[config.mk]
export PLATFORM = ihp-sg13g2
export DESIGN_NAME = seg7_scan_driver_flat
export DESIGN_NICKNAME = d
export VERILOG_FILES = /design/src/rtl/seg7_scan_driver_pkg.sv /design/src/rtl/seg7_scan_driver_if.sv /design/src/rtl/seg7_scan_driver_bcd_to_seg7.sv /design/src/rtl/seg7_scan_driver.sv /design/src/flat_wrapper.sv
export SDC_FILE = /design/constraint.sdc
export NUM_CORES = 1
export LEC_CHECK = 0
export BUFFER_PORTS_ARGS = -buffer_cell sg13g2_buf_4
export CAP_MARGIN = 30
export CORE_UTILIZATION = 31
export CTS_CLUSTER_DIAMETER = 200
export DETAILED_ROUTE_END_ITERATION = 7
export GPL_ROUTABILITY_DRIVEN = 0
export HOLD_SLACK_MARGIN = 0.05
export SETUP_SLACK_MARGIN = 0.05
export SLEW_MARGIN = 40
export SYNTH_ARGS = -nofsm -noshare
export SYNTH_HDL_FRONTEND = slang
export SYNTH_SLANG_ARGS = --single-unit
[constraint.sdc]
create_clock -name clk -period 2.1 [get_ports clk]
set_clock_uncertainty 0.15 [all_clocks]
set_input_delay 0.63 -clock clk [delete_from_list [all_inputs] [get_ports clk]]
set_output_delay 0.63 -clock clk [all_outputs]
set_load 0.03 [all_outputs]
[src/rtl/seg7_scan_driver_pkg.sv]
// rtl/seg7_scan_driver_pkg.sv - segment patterns and shared types for the scan driver
package seg7_scan_driver_pkg;

  // Segment bit order is {dp,g,f,e,d,c,b,a}; patterns below cover g..a only.
  localparam int SEG_DP_BIT = 7;

  localparam logic [6:0] SEG_0    = 7'h3F;
  localparam logic [6:0] SEG_1    = 7'h06;
  localparam logic [6:0] SEG_2    = 7'h5B;
  localparam logic [6:0] SEG_3    = 7'h4F;
  localparam logic [6:0] SEG_4    = 7'h66;
  localparam logic [6:0] SEG_5    = 7'h6D;
  localparam logic [6:0] SEG_6    = 7'h7D;
  localparam logic [6:0] SEG_7    = 7'h07;
  localparam logic [6:0] SEG_8    = 7'h7F;
  localparam logic [6:0] SEG_9    = 7'h6F;
  localparam logic [6:0] SEG_DASH = 7'h40;
  localparam logic [6:0] SEG_OFF  = 7'h00;

  typedef struct packed {
    logic       dp;
    logic [6:0] seg;
  } seg_word_t;

endpackage

[src/rtl/seg7_scan_driver_if.sv]
// rtl/seg7_scan_driver_if.sv - digit source and display pin bundle for the scan driver
interface seg7_scan_driver_if #(
  parameter int DIGITS = 8
);
  logic [4*DIGITS-1:0] digits_in;
  logic [DIGITS-1:0]   dp_in;
  logic [DIGITS-1:0]   blink_in;
  logic                lz_en;
  logic                load;
  logic [DIGITS-1:0]   seg_an;
  logic [7:0]          seg_out;
  logic                frame_done;

  modport master (
    output digits_in, dp_in, blink_in, lz_en, load,
    input  seg_an, seg_out, frame_done
  );

  modport slave (
    input  digits_in, dp_in, blink_in, lz_en, load,
    output seg_an, seg_out, frame_done
  );
endinterface

[src/rtl/seg7_scan_driver_bcd_to_seg7.sv]
// rtl/seg7_scan_driver_bcd_to_seg7.sv - combinational BCD digit to 7-segment pattern
module bcd_to_seg7
  import seg7_scan_driver_pkg::*;
(
  input  logic [3:0] bcd,
  output logic [6:0] seg
);

  // Values 10-15 are not valid BCD and show a dash as an error marker.
  always_comb begin
    seg = SEG_OFF;
    case (bcd)
      4'd0:    seg = SEG_0;
      4'd1:    seg = SEG_1;
      4'd2:    seg = SEG_2;
      4'd3:    seg = SEG_3;
      4'd4:    seg = SEG_4;
      4'd5:    seg = SEG_5;
      4'd6:    seg = SEG_6;
      4'd7:    seg = SEG_7;
      4'd8:    seg = SEG_8;
      4'd9:    seg = SEG_9;
      default: seg = SEG_DASH;
    endcase
  end

endmodule

[src/rtl/seg7_scan_driver.sv]
// rtl/seg7_scan_driver.sv - time-multiplexed 7-segment driver with frame-synchronous digit shadow
module seg7_scan_driver
  import seg7_scan_driver_pkg::*;
#(
  parameter int CLK_HZ   = 100000000,
  parameter int SCAN_HZ  = 1000,
  parameter int DIGITS   = 8,
  parameter int GUARD    = 4,
  parameter int BLINK_HZ = 2
) (
  input  logic               clk,
  input  logic               rst_n,
  seg7_scan_driver_if.slave  bus
);

  localparam int DIV   = CLK_HZ / SCAN_HZ;
  localparam int BHALF = CLK_HZ / (2 * BLINK_HZ);
  localparam int CW    = (DIV > 1) ? $clog2(DIV) : 1;
  localparam int IW    = (DIGITS > 1) ? $clog2(DIGITS) : 1;
  localparam int BW    = (BHALF > 1) ? $clog2(BHALF) : 1;

  logic [CW-1:0]       cnt_q, cnt_d;
  logic [IW-1:0]       idx_q, idx_d;
  logic [BW-1:0]       blink_cnt_q, blink_cnt_d;
  logic                phase_q, phase_d;
  logic [4*DIGITS-1:0] act_dig_q, act_dig_d, pend_dig_q, pend_dig_d;
  logic [DIGITS-1:0]   act_dp_q, act_dp_d, pend_dp_q, pend_dp_d;
  logic [DIGITS-1:0]   act_bl_q, act_bl_d, pend_bl_q, pend_bl_d;
  logic                pend_v_q, pend_v_d;
  logic [DIGITS-1:0]   seg_an_q, seg_an_d;
  logic [7:0]          seg_out_q, seg_out_d;
  logic                fd_q, fd_d;

  logic                tick, boundary;
  logic [3:0]          cur_digit;
  logic                cur_dp, cur_bl, cur_blank;
  logic [6:0]          dec_seg;
  logic [DIGITS-1:0]   blank_vec;
  logic                zero_above;
  seg_word_t           word;

  bcd_to_seg7 u_dec (
    .bcd (cur_digit),
    .seg (dec_seg)
  );

  // Select the active digit for the current slot and work out leading-zero blanking.
  always_comb begin
    cur_digit  = 4'd0;
    cur_dp     = 1'b0;
    cur_bl     = 1'b0;
    cur_blank  = 1'b0;
    blank_vec  = '0;
    zero_above = 1'b1;
    for (int i = DIGITS - 1; i >= 0; i--) begin
      zero_above   = zero_above && (act_dig_q[4*i +: 4] == 4'd0);
      blank_vec[i] = bus.lz_en && (i != 0) && zero_above;
    end
    for (int i = 0; i < DIGITS; i++) begin
      if (IW'(i) == idx_q) begin
        cur_digit = act_dig_q[4*i +: 4];
        cur_dp    = act_dp_q[i];
        cur_bl    = act_bl_q[i];
        cur_blank = blank_vec[i];
      end
    end
  end

  // Next-state for prescaler, slot index, blink phase, digit shadow and registered outputs.
  always_comb begin
    tick        = (cnt_q == CW'(DIV - 1));
    boundary    = tick && (idx_q == IW'(DIGITS - 1));
    cnt_d       = tick ? '0 : cnt_q + 1'b1;
    idx_d       = idx_q;
    blink_cnt_d = blink_cnt_q + 1'b1;
    phase_d     = phase_q;
    act_dig_d   = act_dig_q;
    act_dp_d    = act_dp_q;
    act_bl_d    = act_bl_q;
    pend_dig_d  = pend_dig_q;
    pend_dp_d   = pend_dp_q;
    pend_bl_d   = pend_bl_q;
    pend_v_d    = pend_v_q;
    seg_an_d    = '0;
    seg_out_d   = 8'h00;
    fd_d        = boundary;
    word        = '0;

    if (tick) idx_d = (idx_q == IW'(DIGITS - 1)) ? '0 : idx_q + 1'b1;

    if (blink_cnt_q == BW'(BHALF - 1)) begin
      blink_cnt_d = '0;
      phase_d     = ~phase_q;
    end

    // A load on the boundary bypasses pending so it appears in the very next frame.
    if (boundary) begin
      pend_v_d = 1'b0;
      if (bus.load) begin
        act_dig_d = bus.digits_in;
        act_dp_d  = bus.dp_in;
        act_bl_d  = bus.blink_in;
      end else if (pend_v_q) begin
        act_dig_d = pend_dig_q;
        act_dp_d  = pend_dp_q;
        act_bl_d  = pend_bl_q;
      end
    end else if (bus.load) begin
      pend_dig_d = bus.digits_in;
      pend_dp_d  = bus.dp_in;
      pend_bl_d  = bus.blink_in;
      pend_v_d   = 1'b1;
    end

    // Anodes stay off for the first GUARD clocks of each slot to avoid ghosting.
    if (cnt_q >= CW'(GUARD)) begin
      seg_an_d[idx_q] = 1'b1;
      word.dp         = cur_dp;
      word.seg        = cur_blank ? SEG_OFF : dec_seg;
      if (!phase_q && cur_bl) word = '0;
      seg_out_d       = word;
    end
  end

  // State and output registers, cleared asynchronously.
  always_ff @(posedge clk or negedge rst_n) begin
    if (!rst_n) begin
      cnt_q       <= '0;
      idx_q       <= '0;
      blink_cnt_q <= '0;
      phase_q     <= 1'b1;
      act_dig_q   <= '0;
      act_dp_q    <= '0;
      act_bl_q    <= '0;
      pend_dig_q  <= '0;
      pend_dp_q   <= '0;
      pend_bl_q   <= '0;
      pend_v_q    <= 1'b0;
      seg_an_q    <= '0;
      seg_out_q   <= 8'h00;
      fd_q        <= 1'b0;
    end else begin
      cnt_q       <= cnt_d;
      idx_q       <= idx_d;
      blink_cnt_q <= blink_cnt_d;
      phase_q     <= phase_d;
      act_dig_q   <= act_dig_d;
      act_dp_q    <= act_dp_d;
      act_bl_q    <= act_bl_d;
      pend_dig_q  <= pend_dig_d;
      pend_dp_q   <= pend_dp_d;
      pend_bl_q   <= pend_bl_d;
      pend_v_q    <= pend_v_d;
      seg_an_q    <= seg_an_d;
      seg_out_q   <= seg_out_d;
      fd_q        <= fd_d;
    end
  end

  assign bus.seg_an     = seg_an_q;
  assign bus.seg_out    = seg_out_q;
  assign bus.frame_done = fd_q;

endmodule

[src/flat_wrapper.sv]
// flat-port wrapper written by rule: the top's interface ports become plain ports
module seg7_scan_driver_flat import seg7_scan_driver_pkg::*;
#(
  parameter int CLK_HZ   = 100000000,
  parameter int SCAN_HZ  = 1000,
  parameter int DIGITS   = 8,
  parameter int GUARD    = 4,
  parameter int BLINK_HZ = 2
)
  (clk, rst_n, bus_digits_in, bus_dp_in, bus_blink_in, bus_lz_en, bus_load, bus_seg_an, bus_seg_out, bus_frame_done);
  seg7_scan_driver_if #(.DIGITS(DIGITS)) bus_i ();
  input  logic clk;
  input  logic rst_n;
  input wire logic [$bits(bus_i.digits_in)-1:0] bus_digits_in;
  input wire logic [$bits(bus_i.dp_in)-1:0] bus_dp_in;
  input wire logic [$bits(bus_i.blink_in)-1:0] bus_blink_in;
  input wire logic [$bits(bus_i.lz_en)-1:0] bus_lz_en;
  input wire logic [$bits(bus_i.load)-1:0] bus_load;
  output wire logic [$bits(bus_i.seg_an)-1:0] bus_seg_an;
  output wire logic [$bits(bus_i.seg_out)-1:0] bus_seg_out;
  output wire logic [$bits(bus_i.frame_done)-1:0] bus_frame_done;
  assign bus_i.digits_in = bus_digits_in;
  assign bus_i.dp_in = bus_dp_in;
  assign bus_i.blink_in = bus_blink_in;
  assign bus_i.lz_en = bus_lz_en;
  assign bus_i.load = bus_load;
  assign bus_seg_an = bus_i.seg_an;
  assign bus_seg_out = bus_i.seg_out;
  assign bus_frame_done = bus_i.frame_done;
  seg7_scan_driver #(.CLK_HZ(CLK_HZ), .SCAN_HZ(SCAN_HZ), .DIGITS(DIGITS), .GUARD(GUARD), .BLINK_HZ(BLINK_HZ)) u_core (.clk(clk), .rst_n(rst_n), .bus(bus_i));
endmodule
Word level (Yosys, flattened, before mapping)
Memory sizes are Yosys's and may differ from the RTL's.
Cells that the tools add are included.

cells by class
  bitwise logic cells = 2
  reductions and logical operators = 29
  magnitude comparators = 3
  add/sub/neg operators = 3
  mux-type cells = 48
  equal/unequal tests = 10

operator list
  kind                   number
  $mux 32                2
  $mux 8                 7
  $mux 4                 8
  $logic_not 4->1        7
  $mux 1                 26
  $add 25x1->25 const B  1
  $eq 25x25->1 const B   1
  $mux 25                1
  $add 17x1->17 const B  1
  $eq 17x17->1 const B   1
  $ge 17x3->1 const B    1
  $mux 17                1
  $logic_and 1x1->1      16
  $eq 3x3->1 const A     4
  $mux 7                 1
  $eq 2x3->1 const A     2
  $lt 3x4->1 const B     1
  $reduce_and 2->1       2
  $reduce_bool 2->1      2
  $add 3x1->3 const B    1
  $demux 1 s3            1
  $eq 1x3->1 const A     1
  $eq 3x3->1 const B     1
  $ge 3x1->1 const B     1
  4 further kinds        5

word-level totals
  input bits = 52
  memories = 1
  bits in registers = 160
  word-level logic and storage cells = 110
  ROM bits = 112

memories
  memory            words  bits a word  read ports  clocked after Yosys merged registers in  write ports  RTL line                            source
  (name not given)  16     7            1           0                                        0            seg7_scan_driver_bcd_to_seg7.sv:12  case (bcd)

Longest topological paths before layout
Gate-level depths: netlist of run 1.

  depth after elaboration = 18
  mapped depth = 10
  depth with buffers taken out = 6

Cells and area by module
Synthesis of run 1 repeated with hierarchy kept, for this count alone.

second synthesis, totals
  cell total of the unflattened synthesis = 753
  area total of the unflattened synthesis = 14285.4 µm²

modules (own cells, without submodules)
  module            area each (µm²)  cells an instance  instances
  seg7_scan_driver  14082.3          732                1
  bcd_to_seg7       203.1            21                 1

Worst setup path after synthesis of run 1
No wires, ideal clock.

  kind = register -> register
  start = register u_core.cnt_q[2]
  end = register u_core.pend_bl_q[0]
  path slack = 508 ps
  setup time = 122 ps
  arrival time = 1320 ps
  clock period less this slack = 1592 ps
  stages on the path, launching flop included = 10
  cell sequence = dfrbpq_1 > and4_1 > buf_8 > nand2_2 > nor3_2 > nand3_1 > nand2_2 > buf_16 > buf_16 > mux2_1

between the ends
  longest elaborated chain between the ends = 4

RTL lines
  element                     RTL line                 source
  from (decl)                 seg7_scan_driver.sv:22   logic [CW-1:0] cnt_q, cnt_d;
  from (signal assigned)      seg7_scan_driver.sv:143  cnt_q <= cnt_d;
  $eq 17x17->1                seg7_scan_driver.sv:71   tick = (cnt_q == CW'(DIV - 1));
  $logic_and 1x1->1           seg7_scan_driver.sv:72   boundary = tick && (idx_q == IW'(DIGITS - 1));
  $not 1->1 (no line)         --
  $reduce_and 2->1 (no line)  --
  to (signal assigned)        seg7_scan_driver.sv:152  pend_bl_q <= pend_bl_d;
  to (decl)                   seg7_scan_driver.sv:28   logic [DIGITS-1:0] act_bl_q, act_bl_d, pend_bl_q, pend_bl_d;

No other way between the ends.
A chain may end at the register's enable or synchronous reset.

Worst setup path in the final report of run 1
  start = register u_core.cnt_q[2]
  end = register u_core.pend_dig_q[28]

between the ends
  longest elaborated chain between the ends = 4

RTL lines
  element                     RTL line                 source
  $eq 17x17->1                seg7_scan_driver.sv:71
  $logic_and 1x1->1           seg7_scan_driver.sv:72
  $not 1->1 (no line)         --
  $reduce_and 2->1 (no line)  --
  to (signal assigned)        seg7_scan_driver.sv:150  pend_dig_q <= pend_dig_d;
  to (decl)                   seg7_scan_driver.sv:26   logic [4*DIGITS-1:0] act_dig_q, act_dig_d, pend_dig_q, pend_dig_d;

No other way between the ends.

==> impl_metrics.yaml, run 1 <==
outcome:
  status: "finished with violations"
  violations: "max-fanout violations"
routing:
  drtIter0Drc: 195
  wl_um: 23600
  drt_pass1_iterations: 4
  wl_per_cell_um: 27.0
  viasPerCell: 6.11
  ant_nets: 0
  drc: 0
  vias: 5355
logic_synthesis:
  synth.avg_cell_area_um2: 19.6
  yosys_warnings: 1
  synth_nets: 756
  ys_seq_elements: 160
  ys_types: 34
  netlist_area_mm2: 0.0138
  ys_seq_area_share_pct: 56.9
  synthCells: 704
sta:
  fmax_mhz: 532
  drv_fanout: 1
  tightestPinTransition_ps: 389
  layout_min_cycle_time_ps: 1880
  hold_violations: 0
  rsz0062_at_grt: "no"
  fin_crit_sh_pct: 89.5
  slew_violations: 0
  finalSetupViolations: 0
  setup_tns_ps: 0
  relSlewSlack_pct: 84.5
critical_path:
  worstPathRequired_ps: 2200
  critPathLaunchType: "register"
  path_buf_inv: 2
  crit_top_cell: "nand2_2"
  crit_arrival_ps: 1980
  cp-end-kind: "register"
  critPathSlowestCell: "and4_1"
  cp_top_family: "simple AND/OR/NAND/NOR gates"
  max_stage_delay_ps: 260
  worstPathMaxFanout: 8
  path_class: "reg2reg"
  worstPathCellList: "and4_1, nand2_2, nor3_2, nand3_1, nand2_2, buf_8, buf_2, mux2_1"
cts:
  htree_levels: 5
  cts_resized: 0
  insertion_delay_ps: 380
  cts_hold_buf: 0
  numCtsBuffers: 49
  clockBufferDepth: 3
  cts-root-buf: "buf_8"
  cts_tree: "done"
  clock-sinks: 160
  clk_pin_slew_worst_paths_ps: 30
power_and_ir_drop:
  power_leakage_nw: 1810
  ir_worst_vdd_mv: 30.0
  sequentialPowerShare_pct: 54.3
  p_per_area_mw_per_mm2: 466
  swShare_pct: 14.7
  clkPwrFrac_pct: 42.0
  internal_power_mw: 6.59
  netSwitchingPower_mw: 1.14
  combPwrFrac_pct: 3.8
final_layout:
  fillers: 2660
  most-common-layout-cells: "160 x dfrbpq_1, 77 x buf_4, 77 x buf_1, 75 x nand2_1, 62 x o21ai_1"
  antenna_cells: 0
  final_area_mm2: 0.0166
  final_common_cell: "dfrbpq_1"
  nets: 930
  area_growth_pct: 20.4
  drive_above_1_share_pct: 17.9
die:
  die_h_um: 246
  fp-row-count: 55
  pin_count: 69
  num_tap_cells: 0
  core_mm2: 0.0437
  die_area_mm2: 0.0604
  die_w_um: 246
  initial_core_util_pct: 31.5
hold_path:
  hp-class: "reg2reg"
global_route:
  track_usage_pct: 5.34
  grt_pass1_wl_um: 37400
  grt_overflow: 0
  grt_max_degree: 17
  first_global_vias: 5673
  antenna_found_initial: 0
placement:
  dp_hpwl_um: 18400
  placed_cell_area_mm2: 0.0150
  port_buffers: 68
job:
  drv_cap: 0
synth_stat cells:
cell type	n	area (um^2)
a22oi_1	2	21.7
nor3_2	1	16.3
a21o_1	3	38.1
and4_1	4	58.1
buf_16	3	136
inv_1	15	81.6
buf_8	3	70.8
nand2_2	3	32.7
or2_1	3	27.2
nor2b_1	58	526
dfrbpq_1	160	7840
buf_2	13	118
mux2_2	8	160
and3_1	8	102
o21ai_1	62	562
buf_4	1	14.5
and2_1	10	90.7
nor4_1	11	120
xor2_1	19	276
nand2_1	75	544
mux2_1	57	1030
nor4_2	2	43.5
nand2b_1	2	18.1
buf_1	28	203
a221oi_1	3	43.5
a21oi_1	60	544
nor2_1	30	218
xnor2_1	21	305
or4_1	3	43.5
nand3_1	13	118
nand4_1	8	87.1
mux4_1	5	191
nand3b_1	2	25.4
nor3_1	8	72.6
stage by stage:
stage	utilization (%)	instances	hold WS (ps)	total power [mW]	setup WS (ps)
3_5_place_dp	34.4	824	124	4.52	148
6_report	37.9	876	128	7.73	221
4_1_cts	37.9	873	131	7.78	141
3_3_place_gp	34.4	824	121	4.52	138
5_1_grt	37.9	876	142	7.93	64.4
2_1_floorplan	-	704	107	4.39	508
path summary, 6_finish.rpt:
check / startpoint / endpoint / slack [ps] / cells past startpoint
max: u_core.cnt_q[2] / u_core.pend_dig_q[28] / 220 / 8
min reg2reg: u_core.act_bl_q[2] / u_core.act_bl_q[2] / 130 / 2
min in group asynchronous: rst_n / u_core.pend_dig_q[5] / 480 / 2
min: u_core.act_bl_q[2] / u_core.act_bl_q[2] / 130 / 2
max in group asynchronous: rst_n / u_core.pend_dig_q[15] / 960 / 4
max reg2reg: u_core.cnt_q[2] / u_core.pend_dig_q[28] / 220 / 8
cells by family after synthesis:
kind of cell | synth area share [%]
simple gates | 15.5
flops | 56.9
compound gates | 8.78
mux | 10.0
buf+inv | 4.53
xor+xnor | 4.21
area by class of cell:
cell class | instances | area [um^2] | share of cell area [%]
clock buffers | 49 | 1500 | 9.07
inverters | 15 | 81.6 | 0.492
flip-flops and latches | 160 | 7840 | 47.3
multi-input cells | 481 | 5320 | 32.1
repair buffers | 171 | 1850 | 11.1
state kept, by name (all words and copies together) (netlist names), 17 cells and up:
register            cells
u_core.act_dig_q       32
u_core.pend_dig_q      32
u_core.blink_cnt_q     25
u_core.cnt_q           17
power by group through the flow:
stage	clock, mW	sequential, mW	combinational [mW]
floorplan	0	4.22	0.166
global placement	0	4.23	0.291
detailed placement	0	4.23	0.294
CTS	3.28	4.20	0.296
global route	3.40	4.20	0.321
finish	3.24	4.20	0.292
worst register-to-register path, stage delays in order (launching register included):
cell and delay, ps:
dfrbpq_1 230, and4_1 260, nand2_2 100, nor3_2 120, nand3_1 200, nand2_2 220, buf_8 140, buf_2 150
mux2_1 180
layer usage:
layer   up-vias  global-route usage, %  routed length [um]
Metal1     2902                      -                   -
Metal2     2429                   12.1               11900
Metal3       24                   9.51               11600
Metal4        0                      0                 157
Metal5        -                      0                   0
what timing repair did:
action / CTS / global route
hold endpoints to repair: 0 / 0
setup buffers: 0 / 3
setup endpoints to repair: 0 / 17
Note: power is estimated with default switching activity, not from simulation.
==> run 2, diff against run 1 <==
- GPL_TIMING_DRIVEN: not set -> 0
==> impl_metrics.yaml, run 2 (same netlist as run 1, synthesis figures left out) <==
cts:
  insertion_delay_ps: 380
  cts_tree: "done"
  clockBufferDepth: 3
  cts-root-buf: "buf_8"
  cts_hold_buf: 0
  htree_levels: 5
  numCtsBuffers: 49
  clock-sinks: 160
  clk_pin_slew_worst_paths_ps: 30
routing:
  wl_metal4_um: 346
  vias: 5571
  drc: 0
  drt_pass1_iterations: 4
  wl_um: 26600
  ant_nets: 0
  drtIter0Drc: 187
  wl_per_cell_um: 29.9
  metal2_length_um: 13700
  viasPerCell: 6.26
  metal3_length_um: 12600
placement:
  dp_cells: 838
  placed_cell_area_mm2: 0.0152
  dp_slack_ps: -411
  port_buffers: 67
  dp_hpwl_um: 20500
die:
  fp-row-count: 55
  die_area_mm2: 0.0604
  die_w_um: 246
  die_h_um: 246
  core_mm2: 0.0437
  pin_count: 69
  initial_core_util_pct: 31.5
  num_tap_cells: 0
final_layout:
  area_growth_pct: 22.3
  fillers: 2650
  antenna_cells: 0
  utilization_pct: 38.6
  multiInputGateArea_mm2: 0.00533
  final_area_mm2: 0.0169
  nets: 944
  regArea_mm2: 0.00784
  fin_cells: 890
  final_common_cell: "dfrbpq_1"
  drive_above_1_share_pct: 19.1
  most-common-layout-cells: "160 x dfrbpq_1, 80 x buf_1, 74 x nand2_1, 74 x buf_4, 62 x o21ai_1"
  biggestRegsByFlops: "u_core.act_dig_q: 32 flops, u_core.pend_dig_q: 32 flops, u_core.blink_cnt_q: 25 flops"
power_and_ir_drop:
  fin_total_pwr_mw: 7.77
  clkPwrFrac_pct: 42.0
  combPwrFrac_pct: 4.1
  swShare_pct: 15.0
  internal_power_mw: 6.60
  ir_worst_vdd_mv: 9.19
  p_per_area_mw_per_mm2: 461
  power_leakage_nw: 1800
  netSwitchingPower_mw: 1.17
  sequentialPowerShare_pct: 54.0
sta:
  fin_crit_sh_pct: 92.9
  worst_slack_ps: 149
  drv_fanout: 1
  rsz0062_at_grt: "no"
  fmax_mhz: 513
  slew_violations: 0
  hold_violations: 0
  relSlewSlack_pct: 84.9
  layout_min_cycle_time_ps: 1950
  tightestPinTransition_ps: 380
  hold_ws_ps: 133
  setup_tns_ps: 0
  finalSetupViolations: 0
global_route:
  grt_overflow: 0
  track_usage_pct: 5.95
  grt_use_metal2_pct: 14.0
  grt_pass1_wl_um: 41800
  grt_util_metal3_pct: 10.1
  first_global_vias: 6175
  gr-max-usage-layer: "Metal2"
  grtUsagemetal4_pct: 0
  antenna_found_initial: 0
  grt_max_degree: 17
critical_path:
  worstPathRequired_ps: 2180
  rr_endpoint: "u_core.bus.seg_out[3]"
  critPathLaunchType: "register"
  worstPathCellList: "buf_2, buf_4, buf_4, buf_4, inv_1, a21oi_1, a21oi_1, o21ai_1, nand4_1, buf_1, nor4_1"
  worstPathMaxFanout: 8
  cp-end-kind: "register"
  reg2regPathDepth: 11
  r2r-start: "u_core.idx_q[2]"
  path_buf_inv: 6
  crit_arrival_ps: 2030
  path_class: "reg2reg"
  critPathSlowestCell: "nand4_1"
  max_stage_delay_ps: 220
  crit_top_cell: "buf_4"
  cp_top_family: "buffers and inverters"
  r2r_slack_ps: 150
job:
  drv_cap: 0
hold_path:
  hp-class: "reg2reg"
  min_from: "u_core.act_dp_q[0]"
  holdPathStages: 2
  min_to: "u_core.act_dp_q[0]"
outcome:
  status: "finished with violations"
  violations: "max-fanout violations"
## run 2: what timing repair did
action	in CTS	in global routing
setup buffers	2	1
gates resized for setup	14	14
endpoints found under the setup margin	88	70
pin swaps	2	3
## run 2: power groups by stage
stage	Clock, mW	Sequential, mW	Combinational, mW
2_1_floorplan	0	4.22	0.166
3_3_place_gp	0	4.23	0.290
3_5_place_dp	0	4.23	0.317
4_1_cts	3.29	4.19	0.319
5_1_grt	3.42	4.20	0.346
6_report	3.26	4.19	0.316
## run 2: how the worst max path moves through the flow
stage	start	to	slack, ps	depth (start not counted)
after floorplan	u_core.cnt_q[2]	u_core.pend_bl_q[0]	510	9
after global placement	rst_n	u_core.bus.seg_out[4]	-10	1
after detailed placement	u_core.idx_q[2]	u_core.act_dp_q[7]	-410	13
after CTS	u_core.idx_q[0]	u_core.bus.seg_out[3]	50	10
after global routing	u_core.idx_q[2]	u_core.bus.seg_out[3]	50	11
final	u_core.idx_q[2]	u_core.bus.seg_out[3]	150	11
## run 2: routing by layer
metal,part of all wire [%],up-vias
Metal1,-,2928
Metal2,51,2582
Metal3,47,61
Metal4,1.3,0
Metal5,0,-
## run 2: final cells by class
class / count / share of cell area, %
Inverter: 15 / 0.484
Multi-Input combinational cell: 481 / 31.6
Sequential cell: 160 / 46.5
Clock buffer: 49 / 8.92
Buffer: 48 / 3.23
Timing Repair Buffer: 137 / 9.24
## run 2: worst min-delay path, cell delays in order (launching register included)
cell	delay, ps
dfrbpq_1	170
nand2_1	40
o21ai_1	40
==> run 3, diff against run 2 <==
--- a/config.mk
+++ b/config.mk
@@ -7,5 +7,6 @@
 export LEC_CHECK = 0
-export BUFFER_PORTS_ARGS = -buffer_cell sg13g2_buf_4
+export BUFFER_PORTS_ARGS = -buffer_cell sg13g2_buf_1
 export CAP_MARGIN = 30
 export CORE_UTILIZATION = 31
+export CTS_BUF_LIST = sg13g2_buf_16
 export CTS_CLUSTER_DIAMETER = 200
--- a/constraint.sdc
+++ b/constraint.sdc
@@ -4,2 +4,2 @@
 set_output_delay 0.63 -clock clk [all_outputs]
-set_load 0.03 [all_outputs]
+set_load 0.01 [all_outputs]
==> impl_metrics.yaml, run 3 (same netlist as run 1, synthesis figures left out) <==
outcome:
  status: "finished with violations"
  violations: "max-fanout violations"
critical_path:
  critPathLaunchType: "register"
  worstPathMaxFanout: 8
  critPathSlowestCell: "dfrbpq_1"
  crit_arrival_ps: 1990
  cp_top_family: "buffers and inverters"
  crit_top_cell: "buf_4"
  cp_num_cells: 12
  path_buf_inv: 6
  path_class: "reg2reg"
  max_stage_delay_ps: 220
  reg2regPathDepth: 12
  worstPathCellList: "and4_1, buf_8, nand2_2, nor3_2, buf_4, nand3_1, nand2_2, buf_16, buf_4, buf_16, buf_4, mux2_1"
  cp-end-kind: "register"
  worstPathRequired_ps: 2120
die:
  num_tap_cells: 0
  fp-row-count: 55
  die_area_mm2: 0.0604
  pin_count: 69
  core_mm2: 0.0437
  initial_core_util_pct: 31.5
  die_w_um: 246
  die_h_um: 246
cts:
  numCtsBuffers: 49
  insertion_delay_ps: 290
  clockBufferDepth: 3
  htree_levels: 5
  clk_pin_slew_worst_paths_ps: 20
  cts_tree: "done"
  cts_hold_buf: 0
  clock-sinks: 160
  cts-root-buf: "buf_16"
sta:
  slew_violations: 0
  drv_fanout: 1
  finalSetupViolations: 0
  fin_crit_sh_pct: 93.7
  tightestPinTransition_ps: 370
  fmax_mhz: 508
  rsz0062_at_grt: "yes"
  relSlewSlack_pct: 85.3
  layout_min_cycle_time_ps: 1970
  hold_violations: 0
  hold_ws_ps: 129
routing:
  wl_per_cell_um: 30.1
  vias: 5547
  ant_nets: 0
  wl_um: 26800
  drc: 0
  drt_pass1_iterations: 4
  viasPerCell: 6.24
  drtIter0Drc: 210
global_route:
  track_usage_pct: 5.88
  grt_pass1_wl_um: 41500
  first_global_vias: 6048
  grt_overflow: 0
  grt_max_degree: 17
  antenna_found_initial: 0
placement:
  dp_cells: 837
  port_buffers: 67
  dp_hpwl_um: 20400
power_and_ir_drop:
  power_leakage_nw: 1800
  ir_worst_vdd_mv: 7.94
  p_per_area_mw_per_mm2: 531
final_layout:
  final_common_cell: "dfrbpq_1"
  biggestRegsByFlops: "u_core.act_dig_q: 32 flops, u_core.pend_dig_q: 32 flops, u_core.blink_cnt_q: 25 flops"
  fin_cells: 889
  nets: 943
  antenna_cells: 0
  drive_above_1_share_pct: 11.8
  most-common-layout-cells: "160 x dfrbpq_1, 145 x buf_1, 74 x nand2_1, 62 x o21ai_1, 60 x a21oi_1"
  area_growth_pct: 23.9
hold_path:
  hp-class: "reg2reg"
  holdPathStages: 1
job:
  drv_cap: 0
[run 3: area by class of cell]
cell class	instances	area, um^2
inverters	15	83.5
repair buffers	136	1060
plain buffers	48	544
multi-input cells	481	5330
clock buffers	49	2220
fillers	2619	26600
flip-flops and latches	160	7840
[run 3: power by group]
group          internal (mW)  total (mW)  switching, mW
registers               4.17        4.20         0.0261
logic                  0.149       0.291          0.141
clock network           3.37        4.57           1.19
total                   7.70        9.06           1.36
[run 3: worst reg2reg max path: stages (launching register included)]
cell and delay [ps]:
dfrbpq_1 220, and4_1 200, buf_8 90, nand2_2 70, nor3_2 130, buf_4 150, nand3_1 130, nand2_2 100
buf_16 90, buf_4 130, buf_16 90, buf_4 120, mux2_1 170
[run 3: final timing paths]
kind	startpoint	to	slack [ps]
worst max register to register	u_core.cnt_q[2]	u_core.pend_dp_q[4]	130
max in group asynchronous	rst_n	u_core.act_bl_q[4]	400
worst max-delay path	u_core.cnt_q[2]	u_core.pend_dp_q[4]	130
min in group asynchronous	rst_n	u_core.cnt_q[16]	780
worst min register to register	u_core.blink_cnt_q[3]	u_core.blink_cnt_q[3]	130
worst min-delay path	u_core.blink_cnt_q[3]	u_core.blink_cnt_q[3]	130
[run 3: through the flow]
stage	setup TNS, ps	utilization, %	area [um^2]	worst slack, ps	total power, mW
3_3_place_gp	-427370	32.6	14300	-2740	4.53
6_report	0	39.1	17100	132	9.06
4_1_cts	0	39.0	17000	61.3	9.10
5_1_grt	0	39.1	17100	14.9	9.26
2_1_floorplan	0	-	13800	508	4.39
3_5_place_dp	-17820	33.7	14700	-409	4.51
[run 3: metal layers]
| metal | track usage, % | wire, um |
|---|---|---|
| Metal2 | 13.9 | 14000 |
| Metal3 | 9.96 | 12600 |
| Metal4 | 0.0287 | 250 |
| Metal5 | 0 | 0 |
[run 3: repair_timing]
item	CTS	global route
pin swaps	2	3
resized for setup	17	12
setup buffers	2	1
endpoints found under the setup margin	96	69
